File: config.mk
export PLATFORM = asap7
export DESIGN_NAME = mem_port_arbiter
export DESIGN_NICKNAME = d
export VERILOG_FILES = /design/src/rtl/mem_port_arbiter.sv
export SDC_FILE = /design/constraint.sdc
export NUM_CORES = 1
export LEC_CHECK = 0
export BUFFER_PORTS_ARGS = -buffer_cell BUFx2_ASAP7_75t_R
export CORE_MARGIN = 3
export CORE_UTILIZATION = 45
export CORNER = TC
export CTS_CLUSTER_SIZE = 14
export DETAILED_ROUTE_END_ITERATION = 10
export PLACE_DENSITY = 0.74
export SYNTH_ARGS = -nofsm -noshare
export SYNTH_HDL_FRONTEND = slang
export SYNTH_SLANG_ARGS = --single-unit
File: constraint.sdc
# times in ps, capacitances in fF
create_clock -name CLK -period 1150 [get_ports CLK]
set_input_delay 230 -clock CLK [delete_from_list [all_inputs] [get_ports CLK]]
set_output_delay 230 -clock CLK [all_outputs]
set_load 2 [all_outputs]
File: src/rtl/mem_port_arbiter.sv
// mem_port_arbiter: shares one unified instruction/data memory between the
// CPU control path (cpu_*) and a program loader/debug port (ldr_*).
//
// Ports:
//   CLK, RST       clock, asynchronous active-high reset
//   cpu_req/we/addr/wdata -> cpu_ack, cpu_rdata, cpu_stall (comb)
//   ldr_req/we/addr/wdata -> ldr_ack, ldr_rdata
//   mem_en/we/addr/wdata  -> memory, mem_rdata <- memory
//
// Parameters: ADDR_W, DATA_W, WAIT_CYC (1..15 access cycles per transaction).
// Each winner gets one transaction: IDLE -> ACCESS (WAIT_CYC cycles)
// -> RESP (one-cycle ack) -> IDLE.
// Build option ARB_ROUND_ROBIN_EN: round-robin on ties, with the CPU
// winning the first tie after reset. If it is undefined, the loader
// always has priority.
module mem_port_arbiter #(
    parameter int ADDR_W   = 32,
    parameter int DATA_W   = 32,
    parameter int WAIT_CYC = 2
) (
    input  logic              CLK,
    input  logic              RST,
    input  logic              cpu_req,
    input  logic              cpu_we,
    input  logic [ADDR_W-1:0] cpu_addr,
    input  logic [DATA_W-1:0] cpu_wdata,
    output logic              cpu_ack,
    output logic [DATA_W-1:0] cpu_rdata,
    output logic              cpu_stall,
    input  logic              ldr_req,
    input  logic              ldr_we,
    input  logic [ADDR_W-1:0] ldr_addr,
    input  logic [DATA_W-1:0] ldr_wdata,
    output logic              ldr_ack,
    output logic [DATA_W-1:0] ldr_rdata,
    output logic              mem_en,
    output logic              mem_we,
    output logic [ADDR_W-1:0] mem_addr,
    output logic [DATA_W-1:0] mem_wdata,
    input  logic [DATA_W-1:0] mem_rdata
);

    localparam logic [3:0] CNT_LOAD = 4'(WAIT_CYC - 1);

    typedef enum logic [1:0] {IDLE, ACCESS, RESP} state_t;

    state_t            r_state;
    state_t            w_next;
    logic [3:0]        r_cnt;
    logic              r_gnt;       // 1 = loader owns the transaction
    logic              r_cpu_ack;
    logic              r_ldr_ack;
    logic [DATA_W-1:0] r_cpu_rdata;
    logic [DATA_W-1:0] r_ldr_rdata;
    logic              r_mem_en;
    logic              r_mem_we;
    logic [ADDR_W-1:0] r_mem_addr;
    logic [DATA_W-1:0] r_mem_wdata;
    logic              w_any;
    logic              w_pick_ldr;

    assign w_any = cpu_req | ldr_req;

`ifdef ARB_ROUND_ROBIN_EN
    logic r_last;               // 1 = loader was granted last

    // On a tie, serve whoever was not granted last.
    assign w_pick_ldr = ldr_req & (~cpu_req | ~r_last);

    always_ff @(posedge CLK or posedge RST) begin
        if (RST) begin
            r_last <= 1'b1;
        end else if (r_state == IDLE && w_any) begin
            r_last <= w_pick_ldr;
        end
    end
`else
    assign w_pick_ldr = ldr_req;
`endif

    always_ff @(posedge CLK or posedge RST) begin
        if (RST) begin
            r_state <= IDLE;
        end else begin
            r_state <= w_next;
        end
    end

    always_comb begin
        w_next = r_state;
        unique case (r_state)
            IDLE:    if (w_any) w_next = ACCESS;
            ACCESS:  if (r_cnt == 4'd0) w_next = RESP;
            RESP:    w_next = IDLE;
            default: w_next = IDLE;
        endcase
    end

    // Memory outputs are registered, so they only move on the
    // IDLE->ACCESS and ACCESS->RESP edges.
    always_ff @(posedge CLK or posedge RST) begin
        if (RST) begin
            r_cnt       <= '0;
            r_gnt       <= 1'b0;
            r_cpu_ack   <= 1'b0;
            r_ldr_ack   <= 1'b0;
            r_cpu_rdata <= '0;
            r_ldr_rdata <= '0;
            r_mem_en    <= 1'b0;
            r_mem_we    <= 1'b0;
            r_mem_addr  <= '0;
            r_mem_wdata <= '0;
        end else begin
            r_cpu_ack <= 1'b0;
            r_ldr_ack <= 1'b0;
            unique case (r_state)
                IDLE: begin
                    if (w_any) begin
                        r_gnt       <= w_pick_ldr;
                        r_cnt       <= CNT_LOAD;
                        r_mem_en    <= 1'b1;
                        r_mem_we    <= w_pick_ldr ? ldr_we    : cpu_we;
                        r_mem_addr  <= w_pick_ldr ? ldr_addr  : cpu_addr;
                        r_mem_wdata <= w_pick_ldr ? ldr_wdata : cpu_wdata;
                    end
                end
                ACCESS: begin
                    if (r_cnt == 4'd0) begin
                        r_mem_en  <= 1'b0;
                        r_mem_we  <= 1'b0;
                        r_cpu_ack <= ~r_gnt;
                        r_ldr_ack <= r_gnt;
                        if (!r_mem_we) begin
                            if (r_gnt) r_ldr_rdata <= mem_rdata;
                            else       r_cpu_rdata <= mem_rdata;
                        end
                    end else begin
                        r_cnt <= r_cnt - 4'd1;
                    end
                end
                default: ;
            endcase
        end
    end

    assign cpu_ack   = r_cpu_ack;
    assign ldr_ack   = r_ldr_ack;
    assign cpu_rdata = r_cpu_rdata;
    assign ldr_rdata = r_ldr_rdata;
    assign mem_en    = r_mem_en;
    assign mem_we    = r_mem_we;
    assign mem_addr  = r_mem_addr;
    assign mem_wdata = r_mem_wdata;

    // Freezes the multicycle controller until the ack cycle.
    assign cpu_stall = cpu_req & ~r_cpu_ack;

endmodule

File: asap7_excerpts/config.mk
# From asap7/config.mk (excerpt)
# The design's config.mk overrides what is set with ?=.
export DONT_USE_CELLS          = *x1p*_ASAP7* *xp*_ASAP7*
export DONT_USE_CELLS          += SDF* ICG*
export IO_PLACER_H             ?= M4
export IO_PLACER_V             ?= M5
export MIN_ROUTING_LAYER       ?= M2
export MIN_CLK_ROUTING_LAYER   ?= M4
export MAX_ROUTING_LAYER       ?= M7
File: asap7_excerpts/tech.lef
# From asap7/lef/asap7_tech_1x_201209.lef (excerpt)
LAYER M2
  TYPE ROUTING ;
  DIRECTION HORIZONTAL ;
  WIDTH 0.018 ;
  PITCH 0.045 0.036 ;
END M2
LAYER M3
  TYPE ROUTING ;
  DIRECTION VERTICAL ;
  PITCH 0.036 ;
  WIDTH 0.018 ;
END M3
LAYER M4
  TYPE ROUTING ;
  DIRECTION HORIZONTAL ;
  PITCH 0.048 ;
  WIDTH 0.024 ;
END M4
LAYER M5
  TYPE ROUTING ;
  DIRECTION VERTICAL ;
  PITCH 0.048 ;
  WIDTH 0.024 ;
END M5
LAYER M6
  TYPE ROUTING ;
  DIRECTION HORIZONTAL ;
  PITCH 0.064 ;
  WIDTH 0.032 ;
END M6
LAYER M7
  TYPE ROUTING ;
  DIRECTION VERTICAL ;
  PITCH 0.064 ;
  WIDTH 0.032 ;
  TYPE ROUTING ;
  DIRECTION VERTICAL ;
END M7
# From asap7/lef/asap7sc7p5t_28_R_1x_220121a.lef (excerpt)
SITE asap7sc7p5t
  CLASS CORE ;
  SIZE 0.054 BY 0.270 ;
END asap7sc7p5t
File: asap7_excerpts/setRC.tcl
# From asap7/setRC.tcl (excerpt)
# kohm/um and fF/um, for estimates until the routed wires are extracted.
set_layer_rc -layer M2 -resistance 4.62311E-02 -capacitance 1.84542E-01
set_layer_rc -layer M3 -resistance 3.63251E-02 -capacitance 1.53955E-01
set_layer_rc -layer M4 -resistance 2.03083E-02 -capacitance 1.89434E-01
set_layer_rc -layer M5 -resistance 1.93005E-02 -capacitance 1.71593E-01
set_layer_rc -layer M6 -resistance 1.18619E-02 -capacitance 1.76146E-01
set_layer_rc -layer M7 -resistance 1.25311E-02 -capacitance 1.47030E-01
set_wire_rc -signal -resistance 3.23151E-02 -capacitance 1.73323E-01
set_wire_rc -clock -resistance 5.13971E-02 -capacitance 1.44549E-01
File: asap7_excerpts/cells.lib
/* Excerpt of the cell library that the flow read, with its values unchanged. It holds, for a
   selection of cell families, the type with the most total area after synthesis of run 1. It also
   covers part of the worst setup path after layout of run 1. Some of that path's arcs have their
   delay table, with only the index points near the path's slews and loads. All files have the units
   and conditions of the first. Everything else is left out. */
/* asap7/lib/NLDM/asap7sc7p5t_AO_RVT_TT_nldm_211120.lib.gz */
library (asap7sc7p5t_AO_RVT_TT_nldm_211120) {
  delay_model : table_lookup;
  capacitive_load_unit (1,ff);
  leakage_power_unit : "1pW";
  time_unit : "1ps";
  voltage_unit : "1V";
  nom_temperature : 25;
  nom_voltage : 0.7;
  operating_conditions (PVT_0P7V_25C) {
    process : 1;
    temperature : 25;
    voltage : 0.7;
  }
  cell (AOI21x1_ASAP7_75t_R) {
    area : 0.11664;
    leakage_power () {
      value : 126.959;
    }
    pin (Y) {
      direction : output;
      function : "(!A1 * !B) + (!A2 * !B)";
      max_capacitance : 23.04;
    }
    pin (A1) {
      direction : input;
      capacitance : 1.11252;
      rise_capacitance : 1.09883;
      fall_capacitance : 1.11252;
    }
    pin (A2) {
      direction : input;
      capacitance : 0.963289;
      rise_capacitance : 0.963289;
      fall_capacitance : 0.962465;
    }
    pin (B) {
      direction : input;
      capacitance : 1.13437;
      rise_capacitance : 1.13437;
      fall_capacitance : 1.1324;
    }
  }
}
/* asap7/lib/NLDM/asap7sc7p5t_INVBUF_RVT_TT_nldm_220122.lib.gz */
library (asap7sc7p5t_INVBUF_RVT_TT_nldm_211120) {
  lu_table_template (delay_template_7x7_x1) {
    variable_1 : input_net_transition;
    variable_2 : total_output_net_capacitance;
  }
  cell (BUFx2_ASAP7_75t_R) {
    area : 0.0729;
    pin (Y) {
      direction : output;
      function : "A";
      max_capacitance : 92.16;
      timing () {
        related_pin : "A";
        timing_sense : positive_unate;
        timing_type : combinational;
        cell_fall (delay_template_7x7_x1) {
          index_1 ("5, 10, 20");
          index_2 ("1.44, 2.88, 5.76, 11.52");
          values ( \
            "18.469, 21.5177, 26.7805, 36.4587", \
            "20.1543, 23.2247, 28.4881, 38.1668", \
            "23.8343, 26.8191, 32.0155, 41.7962" \
          );
        }
      }
    }
    pin (A) {
      direction : input;
      capacitance : 0.534279;
      rise_capacitance : 0.534279;
      fall_capacitance : 0.53423;
    }
  }
  cell (INVx1_ASAP7_75t_R) {
    area : 0.04374;
    leakage_power () {
      value : 51.1588;
    }
    pin (Y) {
      direction : output;
      function : "!A";
      max_capacitance : 46.08;
    }
    pin (A) {
      direction : input;
      capacitance : 0.619928;
      rise_capacitance : 0.619928;
      fall_capacitance : 0.619647;
    }
  }
}
/* asap7/lib/NLDM/asap7sc7p5t_OA_RVT_TT_nldm_211120.lib.gz */
library (asap7sc7p5t_OA_RVT_TT_nldm_211120) {
  cell (OA211x2_ASAP7_75t_R) {
    area : 0.11664;
    leakage_power () {
      value : 158.446;
    }
    pin (Y) {
      direction : output;
      function : "(A1 * B * C) + (A2 * B * C)";
      max_capacitance : 92.16;
    }
    pin (A1) {
      direction : input;
      capacitance : 0.488092;
      rise_capacitance : 0.483123;
      fall_capacitance : 0.488092;
    }
    pin (A2) {
      direction : input;
      capacitance : 0.516908;
      rise_capacitance : 0.516651;
      fall_capacitance : 0.516908;
    }
    pin (B) {
      direction : input;
      capacitance : 0.393812;
      rise_capacitance : 0.393812;
      fall_capacitance : 0.387549;
    }
    pin (C) {
      direction : input;
      capacitance : 0.404454;
      rise_capacitance : 0.404454;
      fall_capacitance : 0.395856;
    }
  }
}
/* asap7/lib/NLDM/asap7sc7p5t_SEQ_RVT_TT_nldm_220123.lib */
library (asap7sc7p5t_SEQ_RVT_TT_nldm_220123) {
  cell (DFFASRHQNx1_ASAP7_75t_R) {
    area : 0.37908;
    leakage_power () {
      value : 288.555;
    }
    pin (QN) {
      direction : output;
      function : "IQN";
      max_capacitance : 46.08;
    }
    pin (CLK) {
      direction : input;
      capacitance : 0.462899;
      rise_capacitance : 0.462899;
      fall_capacitance : 0.461096;
    }
    pin (D) {
      direction : input;
      capacitance : 0.561679;
      rise_capacitance : 0.561679;
      fall_capacitance : 0.558755;
    }
    pin (RESETN) {
      direction : input;
      capacitance : 0.73979;
      rise_capacitance : 0.73979;
      fall_capacitance : 0.737324;
    }
    pin (SETN) {
      direction : input;
      capacitance : 1.07945;
      rise_capacitance : 1.07724;
      fall_capacitance : 1.07945;
    }
    ff (IQN,IQNN) {
      clear : "!SETN";
      clocked_on : "CLK";
      next_state : "!D";
      preset : "!RESETN";
    }
  }
}
/* asap7/lib/NLDM/asap7sc7p5t_SIMPLE_RVT_TT_nldm_211120.lib.gz */
library (asap7sc7p5t_SIMPLE_RVT_TT_nldm_211120) {
  lu_table_template (delay_template_7x7_x1) {
    variable_1 : input_net_transition;
    variable_2 : total_output_net_capacitance;
  }
  cell (AND2x2_ASAP7_75t_R) {
    area : 0.08748;
    pin (Y) {
      direction : output;
      function : "(A * B)";
      max_capacitance : 92.16;
      timing () {
        related_pin : "B";
        timing_sense : positive_unate;
        timing_type : combinational;
        cell_fall (delay_template_7x7_x1) {
          index_1 ("10, 20");
          index_2 ("1.44, 2.88");
          values ( \
            "20.6979, 23.8095", \
            "24.3725, 27.4639" \
          );
        }
      }
    }
    pin (A) {
      direction : input;
      capacitance : 0.483326;
      rise_capacitance : 0.483326;
      fall_capacitance : 0.470103;
    }
    pin (B) {
      direction : input;
      capacitance : 0.526322;
      rise_capacitance : 0.526025;
      fall_capacitance : 0.526322;
    }
  }
  cell (NAND2x1_ASAP7_75t_R) {
    area : 0.08748;
    leakage_power () {
      value : 91.2355;
    }
    pin (Y) {
      direction : output;
      function : "(!A) + (!B)";
      max_capacitance : 46.08;
    }
    pin (A) {
      direction : input;
      capacitance : 0.990183;
      rise_capacitance : 0.990183;
      fall_capacitance : 0.953971;
    }
    pin (B) {
      direction : input;
      capacitance : 0.990331;
      rise_capacitance : 0.988843;
      fall_capacitance : 0.990331;
    }
  }
}
## After elaboration in Yosys (flattened, before gate mapping)

Cells that the tools add are included.
W data, S select, Z words.

- Multiplexer cells: 18
- Bitwise logic cells: 5
- Add/subtract/negate cells: 1
- Eq/ne operators: 4
- Reduce and logical (&&, ||, !) cells: 9

Operators with widths:

| cell | number |
|---|---|
| $mux W32 | 2 |
| $mux W1 | 8 |
| $mux W4 | 2 |
| $pmux W4 S2 | 1 |
| $reduce_and A4 Y1 | 2 |
| $ne A2 B2 Y1 const B | 3 |
| $reduce_and A3 Y1 | 2 |
| $logic_not A4 Y1 | 1 |
| $mux W2 | 2 |
| $pmux W1 S2 | 2 |
| $pmux W2 S2 | 1 |
| $reduce_and A2 Y1 | 2 |
| $sub A4 B1 Y4 const B | 1 |
| $not A1 Y1 | 3 |
| $eq A2 B1 Y1 const B | 1 |
| $logic_not A2 Y1 | 1 |
| $reduce_bool A2 Y1 | 1 |
| $and A1 B1 Y1 | 1 |
| $or A1 B1 Y1 | 1 |

- Logic and storage cells: 48
- Bits of input ports: 166
- Flip-flop bits (word level): 139

## Longest topological paths before layout

Gate-level depths: netlist of run 1.

- Depth after elaboration: 3
- Depth in mapped cells: 7

## Worst setup path after synthesis of run 1

Ideal clock, no wire load.

- Path type: input -> output
- From: in cpu_req
- To: out cpu_stall
- Arrival: 249.1 ps
- Cell stages on the path: 1
- Setup slack: 670.9 ps
- Path buffers: 0
- Cell sequence: AND2x2

- Longest elaborated chain between the ends: 1

RTL lines:

| item | RTL line | source |
|---|---|---|
| start, declared | 23 | `input logic cpu_req,` |
| $and A1 B1 Y1 | 156 | `assign cpu_stall = cpu_req & ~r_cpu_ack;` |
| end, declared | 29 | `output logic cpu_stall,` |

No other way between the ends.

## Worst setup path after layout of run 1

Ends and elaborated chain as after synthesis.

## Cells and area after synthesis of run 1, for the excerpt's cell types

Cells by type:

| library cell | number | area (um^2) |
|---|---|---|
| DFFASRHQNx1 | 139 | 52.692 |
| INVx1 | 204 | 8.923 |
| AOI21x1 | 65 | 7.582 |
| OA211x2 | 65 | 7.582 |
| NAND2x1 | 68 | 5.949 |
| BUFx2 | 26 | 1.895 |
| AND2x2 | 4 | 0.350 |
| types not in the excerpt (17) | 170 | 16.986 |
| all cells | 741 | 101.958 |

## Worst setup path after layout of run 1, arc by arc

With extracted wires. A load is pins plus wire; the timer also models wire resistance, so a delay can differ from the table's value at that load.

- Path type: input -> output
- Arrival at the input port: 230.0 ps

Arc by arc:

| library cell | pins | edge in and out | wire delay to the input (ps) | slew at the input (ps) | output load (fF) | arc delay (ps) | output arrival (ps) |
|---|---|---|---|---|---|---|---|
| BUFx2 | A -> Y | fall -> fall | 0.1 | 0.2 | 3.40 | 20.6 | 250.6 |
| AND2x2 | B -> Y | fall -> fall | 0.7 | 16.8 | 0.59 | 21.4 | 272.8 |
| BUFx2 | A -> Y | fall -> fall | 0.0 | 7.5 | 2.30 | 21.0 | 293.8 |

- Arrival: 294.1 ps
- Required time: 920.0 ps
- Setup slack: 625.9 ps

==> results of run 1 <==
-- sequential cells by signal, indices dropped and copies added (netlist names) --
signal     count
r_state        2
r_cnt          4
mem_wdata     32
cpu_ack        1
mem_we         1
r_gnt          1
cpu_rdata     32
ldr_rdata     32
mem_en         1
ldr_ack        1
mem_addr      32
-- per-layer routing --
metal | vias to the layer above | share of wire | wire (um) | global-route usage
M3 | 583 | 0.35 | 1060 | 0.117
M1 | 2974 | - | - | -
M6 | 0 | 0.0013 | 4 | 0
M2 | 4073 | 0.31 | 951 | 0.158
M7 | - | 0 | 0 | 0
M4 | 161 | 0.24 | 726 | 0.0881
M5 | 8 | 0.11 | 333 | 0.0551
-- cells in the final DEF, fill, tap and decap left out, drive strengths merged, types with 4 or more instances in the layout --
master	netlist	final
OA211	65	65
TIEHI	1	139
AND3	4	4
BUF	41	319
NAND2	69	69
AND2	4	4
CKINVDC	0	6
AOI21	65	65
DFFASRHQN	139	139
OR2	65	65
OA21	66	66
INV	204	213
AO21	7	7
-- stage by stage --
stage | worst slack [ps] | hold WS (ps) | cells
after floorplan | 544 | 56.0 | 879
after global placement | 591 | 58.1 | 1248
after detailed placement | 586 | 57.8 | 1248
after CTS | 625 | 58.0 | 1280
after global routing | 624 | 59.3 | 1280
final | 626 | 57.2 | 1280
-- cell type report --
cell class | instances | area [um2]
multi-input cells | 356 | 36.7
clock inverters | 15 | 2.87
clock buffers | 17 | 3.37
well taps | 108 | 3.15
tie cells | 139 | 6.08
flip-flops and latches | 139 | 52.7
repair buffers | 302 | 22.1
fillers | 1210 | 82.9
inverters | 204 | 9.00
-- kinds of logic after synthesis --
logic type,Yosys count,synth area share
flip-flops,139,0.517
other,1,0.000429
AO/OA/AOI/OAI,207,0.226
AND/OR/NAND/NOR,149,0.134
buffers and inverters,245,0.123
-- worst max path at each step --
| stage | slack, ps | end | cells past startpoint | startpoint |
|---|---|---|---|---|
| after floorplan | 544 | cpu_ack | 1 | RST |
| after global placement | 591 | mem_addr[1] | 6 | ldr_req |
| after detailed placement | 586 | mem_addr[1] | 6 | ldr_req |
| after CTS | 625 | cpu_stall | 3 | cpu_req |
| after global routing | 624 | cpu_stall | 3 | cpu_req |
| final | 626 | cpu_stall | 3 | cpu_req |
-- power breakdown --
group	switching, mW	internal (mW)
clock	0.0681	0.0691
combinational	0.203	0.199
sequential	0.0412	0.254
total	0.312	0.522
==> out/results.ini, run 1 <==
[final_layout]
drive_above_1_share=0.462
antenna_cells=0
area_delta_synth_final_pct=33.3
utilization=0.621
fin_area_um2=136
fin_nets=1325

[critical_path]
crit_top_cell=BUFx2
path_class=in -> out
critPathBufInv=2
crit_required_ps=920
worstSetupEndpointType=primary output
critPathArrivalTime_ps=294
critical_path.max_fanout=3
cpMaxStageDelayCell=AND2x2
critPathMaxStageDelay_ps=21
r2r-start=r_state[1]
cp_top_family=buffers and inverters
crit_chain=BUFx2, AND2x2, BUFx2
r2r_slack_ps=804
r2r_cells=4
cp-start-kind=primary input
r2r_end=mem_wdata[17]

[timing]
finalMaxSlewViolations=0
setup_viol=0
min_period_over_period=0.456
worst_pin_slew_ps=234
period_needed_ps=524
finalClockSkew_ps=5.12
rsz0062_at_grt=no
tns_ps=0
fmax_ghz=1.91
hold_viol_final=0
relSlewSlack=0.270

[floorplan]
dieWidth_um=21.1
rows=54
start_util=0.466
core_area_um2=219
dieArea_um2=443
chipHeight_um=21.1
io_pins=299

[power_and_ir_drop]
peakVddDrop_uv=2350
leakage_nw=90.3
p_per_area_mw_per_mm2=6140
power_mw=0.834

[route]
routedWlPerCell_um=2.41
drc_errors=0
first_pass_iters=4
num_vias=7799
ant_nets=0
detail_route.iter0.violations=173
drt_wl_total_um=3080
viasPerCell=6.09

[logic_synthesis]
yosysTopAreaCellShare=0.517
synth.top_cells.by_area=DFFASRHQNx1 (52%), INVx1 (8.8%), AOI21x1 (7.4%)
synth_area_um2=102
yosysMostFrequentCell=INVx1
yosysSeqAreaShare=0.517
ys.flop_type=DFFASRHQNx1
synth_common_cells=INVx1 (204), DFFASRHQNx1 (139), NAND2x1 (68), OA21x2 (66)
synth_cell_types=24
yosysWarnings=1
yosys.area.top_type=DFFASRHQNx1
synth-async-reset-ratio=1.00
ys_ff_latch=139
synthCells=741
syn_area_per_cell_um2=0.138

[place]
dpl_cell_area_um2=130
gp_congestion=0.570
dp_hpwl_um=2470
io_buffers=298

[clock_network]
cts_resized=0
h-tree-depth=4
clkTransAtPathRegs_ps=18
cts_tree=done
clock_latency_ps=84
clk_root_buffer_cell=BUFx4
postCtsSetupRepairBufs=0
cts_max_path_buffers=2
cts_hold_buffers=0
cts.sinks=139
numCtsBuffers=17

[min_path]
min_from=mem_addr[27]
hold_depth=1
min_path_type=reg -> reg
holdPathEnd=mem_addr[27]

[global_route]
grt_pass1_vias=7201
overflow=0
grt_pass1_wl_um=4410
grt_max_degree=85
grt_usage=0.0822

[job]
cap_violations=0

[status]
status=complete, no violations

Power figures use the tool's default switching activity.
==> run 2: changes to the inputs <==
PLACE_DENSITY = 0.77   (was 0.74)
clock period = 460 ps   (was 1150 ps; I/O delays follow)
==> run 2 against run 1 <==
  * Critical path depth increased by 1
  * Sequential power increased to 2.5 times the previous value
  * Via count increased by 1.1%
  * Wire length about the same
  * Count of clock-buffer cells in the layout increased by 1
  * Hold slack got worse by 31 ps
  * Clock skew increased by 0.49 ps
  * Combinational power increased to 2.5 times the previous value
  * First-iteration DRC count increased by 13%
  * Register-to-register slack got worse by 690 ps
==> out/results.ini, run 2 (synthesized netlist as in run 1, its figures left out) <==
[critical_path]
critPathArrivalTime_ps=399  ; +105 ps
r2r_cells=4  ; unchanged
cp-start-kind=flip-flop
path_class=reg -> reg
critPathMaxStageDelay_ps=87  ; +66 ps
r2r_end=mem_wdata[19]
r2r-start=r_state[1]
critical_path.max_fanout=58  ; +55
cpMaxStageDelayCell=DFFASRHQNx1
critPathBufInv=1  ; -1
cp_top_family=flip-flops
r2r_slack_ps=118  ; -687 ps
crit_required_ps=517  ; -403 ps
crit_chain=AND2x2, OAI21x1, BUFx6f, AOI21x1
worstSetupEndpointType=flip-flop

[timing]
setup_viol=0  ; unchanged
finalMaxSlewViolations=0  ; unchanged
fmax_ghz=2.92
rsz0062_at_grt=no
worst_pin_slew_ps=251  ; +17.7 ps
period_needed_ps=342
tns_ps=0  ; unchanged
hold_viol_final=0  ; unchanged
holdWs_ps=26.6  ; -30.6 ps
finalClockSkew_ps=5.62  ; +0.493 ps
min_period_over_period=0.744
relSlewSlack=0.214  ; -0.0554

[global_route]
overflow=0  ; unchanged
grt_pass1_wl_um=4400  ; -0.34%
grt_pass1_vias=7229  ; +0.39%
grt_max_degree=83  ; -2.4%
grt_usage=0.0823  ; +0.0000887

[route]
routedWlPerCell_um=2.40  ; -0.38%
first_pass_iters=4  ; unchanged
drt_wl_total_um=3080  ; about the same
drc_errors=0  ; unchanged
num_vias=7887  ; +1.1%
ant_nets=0  ; unchanged
viasPerCell=6.14  ; +0.81%
detail_route.iter0.violations=195  ; +13%

[final_layout]
fin_nets=1329  ; +0.30%
stdcell_count=1284  ; +0.31%
utilization=0.624  ; +0.00253
area_delta_synth_final_pct=33.9
drive_above_1_share=0.464  ; +0.00183
antenna_cells=0  ; unchanged
layout_common_cells=BUFx2 (298), INVx1 (202), DFFASRHQNx1 (139), TIEHIx1 (139), NAND2x1 (68)
layout_commonest_cell=BUFx2

[clock_network]
cts_resized=0  ; unchanged
postCtsSetupRepairBufs=0  ; unchanged
clkTransAtPathRegs_ps=16  ; -2 ps
numCtsBuffers=17  ; unchanged
cts_hold_buffers=0  ; unchanged
clock_latency_ps=84  ; about the same
cts_tree=done
clk_root_buffer_cell=BUFx4
cts.sinks=139  ; unchanged
cts_max_path_buffers=2  ; unchanged
h-tree-depth=4  ; unchanged

[place]
place_inst=1252  ; +0.32%
gp_congestion=0.562  ; -1.4%
io_buffers=298  ; unchanged
dp_hpwl_um=2510  ; +1.6%

[status]
status=complete, no violations

[floorplan]
chipHeight_um=21.1  ; unchanged
dieWidth_um=21.1  ; unchanged
rows=54  ; unchanged
dieArea_um2=443  ; unchanged
io_pins=299  ; unchanged
start_util=0.466  ; unchanged
core_area_um2=219  ; unchanged

[job]
cap_violations=0  ; unchanged

[power_and_ir_drop]
p_per_area_mw_per_mm2=15400  ; +150%
leakage_nw=91.5  ; +1.3%
peakVddDrop_uv=4480  ; +91%

[min_path]
min_path_type=in -> async

## run 2: changes by cell type in the layout (fill, tap and decap cells not counted), sizes merged
cell and change:
CKINVDC -1, BUF +5
## run 2: layer usage
metal | part of all wire | wire length [um] | track usage | vias to the layer above
M6 | 0 | 0 | 0 | 0
M5 | 0.11 | 327 | 0.0554 | 0
M3 | 0.35 | 1070 | 0.119 | 614
M2 | 0.29 | 907 | 0.152 | 4140
M7 | 0 | 0 | 0 | -
M1 | - | - | - | 2982
M4 | 0.25 | 768 | 0.0929 | 151
## run 2: area by class of cell
| class | instances | area (um2) |
|---|---|---|
| sequential | 139 | 52.7 |
| timing repair buffer | 306 | 22.7 |
| multi-input combinational | 356 | 36.7 |
| inverter | 204 | 9.00 |
| tap | 108 | 3.15 |
| fill | 1164 | 82.4 |
| clock inverter | 14 | 2.58 |
| tie | 139 | 6.08 |
| clock buffer | 18 | 3.57 |
## run 2: through the flow
stage / total power, mW / setup WS, ps / cell area, um2
after global routing: 2.19 / 121 / 136
final: 2.10 / 118 / 136
after global placement: 1.76 / 145 / 130
after floorplan: 1.47 / 189 / 108
after detailed placement: 1.77 / 145 / 130
after CTS: 2.12 / 145 / 136
## run 2: power breakdown
part / total [mW] / leakage (nW) / internal, mW / switching (mW)
Clock: 0.350 / 7.27 / 0.181 / 0.169
Combinational: 1.01 / 58.6 / 0.501 / 0.511
Sequential: 0.738 / 25.6 / 0.636 / 0.103
Total: 2.10 / 91.5 / 1.32 / 0.783
## run 2: how the worst max path moves through the flow
stage | from | endpoint | cells after the start
2_1_floorplan | RST | cpu_ack | 1
3_3_place_gp | ldr_req | mem_addr[22] | 5
3_5_place_dp | ldr_req | mem_addr[22] | 5
4_1_cts | r_state[1] | mem_wdata[25] | 5
5_1_grt | r_state[1] | mem_wdata[14] | 4
6_report | r_state[1] | mem_wdata[19] | 4
## run 2: worst register-to-register path: cells and delay by family (launching register included)
kind,cells,stage delay (ps)
simple gates,1,34
flops,1,87
buf+inv,1,48
compound gates,2,146
==> run 3: changes to the inputs <==
clock period = 280 ps   (was 460 ps; I/O delays follow)
==> run 3 against run 2 <==
  * Fmax is 27% higher
  * Combinational power is 71% higher
  * Total power is 67% higher
  * Register-to-register slack worse by 110 ps
  * Via count is 3.0% higher
  * Global-route usage is 0.14 points higher
  * Final area is 3.1% higher
  * Die area stayed put
  * Worst setup slack worse by 110 ps
  * Sequential share of layout area is 1.1 points lower
  * Critical path depth is 1 higher
  * Critical path type unchanged
  * Largest cell class unchanged
==> out/results.ini, run 3 (synthesized netlist as in run 1, its figures left out) <==
[power_and_ir_drop]
leakage_nw=97.5  ; +6.5%
p_per_area_mw_per_mm2=24900  ; +62%
power_mw=3.50  ; +67%
peakVddDrop_uv=8690  ; +94%

[job]
cap_violations=0  ; unchanged

[clock_network]
clock_latency_ps=84  ; about the same
cts_max_path_buffers=2  ; unchanged
clk_root_buffer_cell=BUFx4
cts_resized=0  ; unchanged
clkTransAtPathRegs_ps=16  ; about the same
numCtsBuffers=17  ; unchanged
h-tree-depth=4  ; unchanged
cts.sinks=139  ; unchanged
cts_tree=done

[global_route]
grt_pass1_vias=7580  ; +4.9%
grt_pass1_wl_um=4500  ; +2.3%
overflow=0  ; unchanged
grt_usage=0.0837  ; +0.00141
grt_max_degree=40  ; -52%

[final_layout]
layout_common_cells=BUFx2 (331), INVx1 (202), DFFASRHQNx1 (139), TIEHIx1 (139), NAND2x1 (68)
drive_above_1_share=0.486  ; +0.0218
fin_area_um2=141  ; +3.1%
stdcell_count=1334  ; +3.9%
num-fill-cells=1168  ; +0.34%
layout_commonest_cell=BUFx2
multiInputGateArea_um2=36.7  ; unchanged
ff_latch_area_um2=52.7  ; unchanged
antenna_cells=0  ; unchanged
area_delta_synth_final_pct=38.0
fin_nets=1379  ; +3.8%

[route]
first_pass_iters=4  ; unchanged
num_vias=8125  ; +3.0%
routedWlPerCell_um=2.35  ; -2.2%
detail_route.iter0.violations=228  ; +17%
viasPerCell=6.09  ; -0.84%
drc_errors=0  ; unchanged
drt_wl_total_um=3130  ; +1.7%
ant_nets=0  ; unchanged

[timing]
rsz0062_at_grt=no
relSlewSlack=0.607  ; +0.393
tns_ps=0  ; unchanged
hold_viol_final=0  ; unchanged
worst_pin_slew_ps=126  ; -126 ps
finalClockSkew_ps=5.68  ; +0.0683 ps
fmax_ghz=3.71  ; +27%
period_needed_ps=270  ; -72.9 ps
setup_viol=0  ; unchanged
finalMaxSlewViolations=0  ; unchanged
min_period_over_period=0.963  ; +0.218

[critical_path]
worstSetupEndpointType=flip-flop
cp-start-kind=flip-flop
critPathArrivalTime_ps=334  ; -65 ps
crit_required_ps=344  ; -172 ps
path_class=reg -> reg
critical_path.max_fanout=32  ; -45%
cp_top_family=simple AND/OR/NAND/NOR gates
critPathMaxStageDelay_ps=61  ; -26 ps
crit_chain=AND4x2, AND5x2, BUFx6f, OR2x2, OA21x2
r2r_slack_ps=10  ; -107 ps
cpMaxStageDelayCell=DFFASRHQNx1
critPathBufInv=1  ; unchanged

[place]
io_buffers=298  ; unchanged
dp_hpwl_um=2580  ; +3.0%
place_inst=1268  ; +1.3%
dpl_cell_area_um2=132  ; +1.5%
gp_congestion=0.581  ; +3.4%

[status]
status=complete, no violations

[floorplan]
chipHeight_um=21.1  ; unchanged
rows=54  ; unchanged
start_util=0.466  ; unchanged
dieWidth_um=21.1  ; unchanged
core_area_um2=219  ; unchanged
dieArea_um2=443  ; unchanged
io_pins=299  ; unchanged

[min_path]
min_path_type=in -> async

## run 3: changes by cell type in the layout (fill, tap and decap cells not counted)
| cell | before | now |
|---|---|---|
| BUFx10 | 18 | 16 |
| BUFx2 | 298 | 331 |
| BUFx3 | 4 | 10 |
| BUFx6f | 3 | 15 |
| BUFx8 | 0 | 2 |
| CKINVDCx6p67 | 2 | 1 |
| INVx3 | 4 | 3 |
| INVx4 | 2 | 4 |
| INVx5 | 2 | 3 |
| INVx8 | 2 | 0 |
## run 3: worst paths after layout
| path | depth (start not counted) | end | start |
|---|---|---|---|
| setup / recovery | 5 | cpu_rdata[29] | r_cnt[3] |
| max in group asynchronous | 4 | cpu_rdata[29] | RST |
| hold reg to reg | 1 | mem_wdata[20] | mem_wdata[20] |
| min in group CLK | 4 | mem_addr[16] | ldr_addr[16] |
| hold / removal | 3 | ldr_rdata[16] | RST |
| setup reg to reg | 5 | cpu_rdata[29] | r_cnt[3] |
## run 3: final cells by class
class / count / area share
sequential: 139 / 0.375
multi-input combinational: 356 / 0.261
timing repair buffer: 356 / 0.193
inverter: 204 / 0.0639
tie: 139 / 0.0432
clock buffer: 19 / 0.0264
tap: 108 / 0.0224
clock inverter: 13 / 0.0152
## run 3: repair_timing
| action | in CTS | in global routing |
|---|---|---|
| setup endpoints to repair | 0 | 1 |
| hold endpoints to repair | 99 | 0 |
| setup buffers | 0 | 1 |
| hold buffers | 33 | 0 |
## run 3: layer usage
metal / up-vias / wire, um / global-route usage
M1: 3082 / - / -
M2: 4252 / 964 / 0.158
M3: 646 / 1120 / 0.124
M4: 143 / 733 / 0.0895
M5: 2 / 315 / 0.0528
M6: 0 / 0 / 0
M7: - / 0 / 0
## run 3: metrics by stage
stage / hold slack [ps] / utilization / worst slack, ps
final: 3.99 / 0.643 / 10.5
after global routing: 1.84 / 0.643 / 8.31
after CTS: 4.94 / 0.642 / 0.447
after detailed placement: 57.8 / 0.605 / 23.3
after global placement: 58.0 / 0.605 / 27.2
after floorplan: 56.0 / - / 22.3
## run 3: worst reg2reg max path: stages (launching register included)
cell and delay, ps:
DFFASRHQNx1 61, AND4x2 52, AND5x2 45, BUFx6f 26, OR2x2 45, OA21x2 21
## run 3: where the power goes
group	switching (mW)	leakage [nW]	total, mW	internal, mW
Clock	0.266	7.11	0.567	0.300
Sequential	0.161	25.6	1.21	1.04
Combinational	0.867	64.7	1.73	0.858
Total	1.29	97.5	3.50	2.20
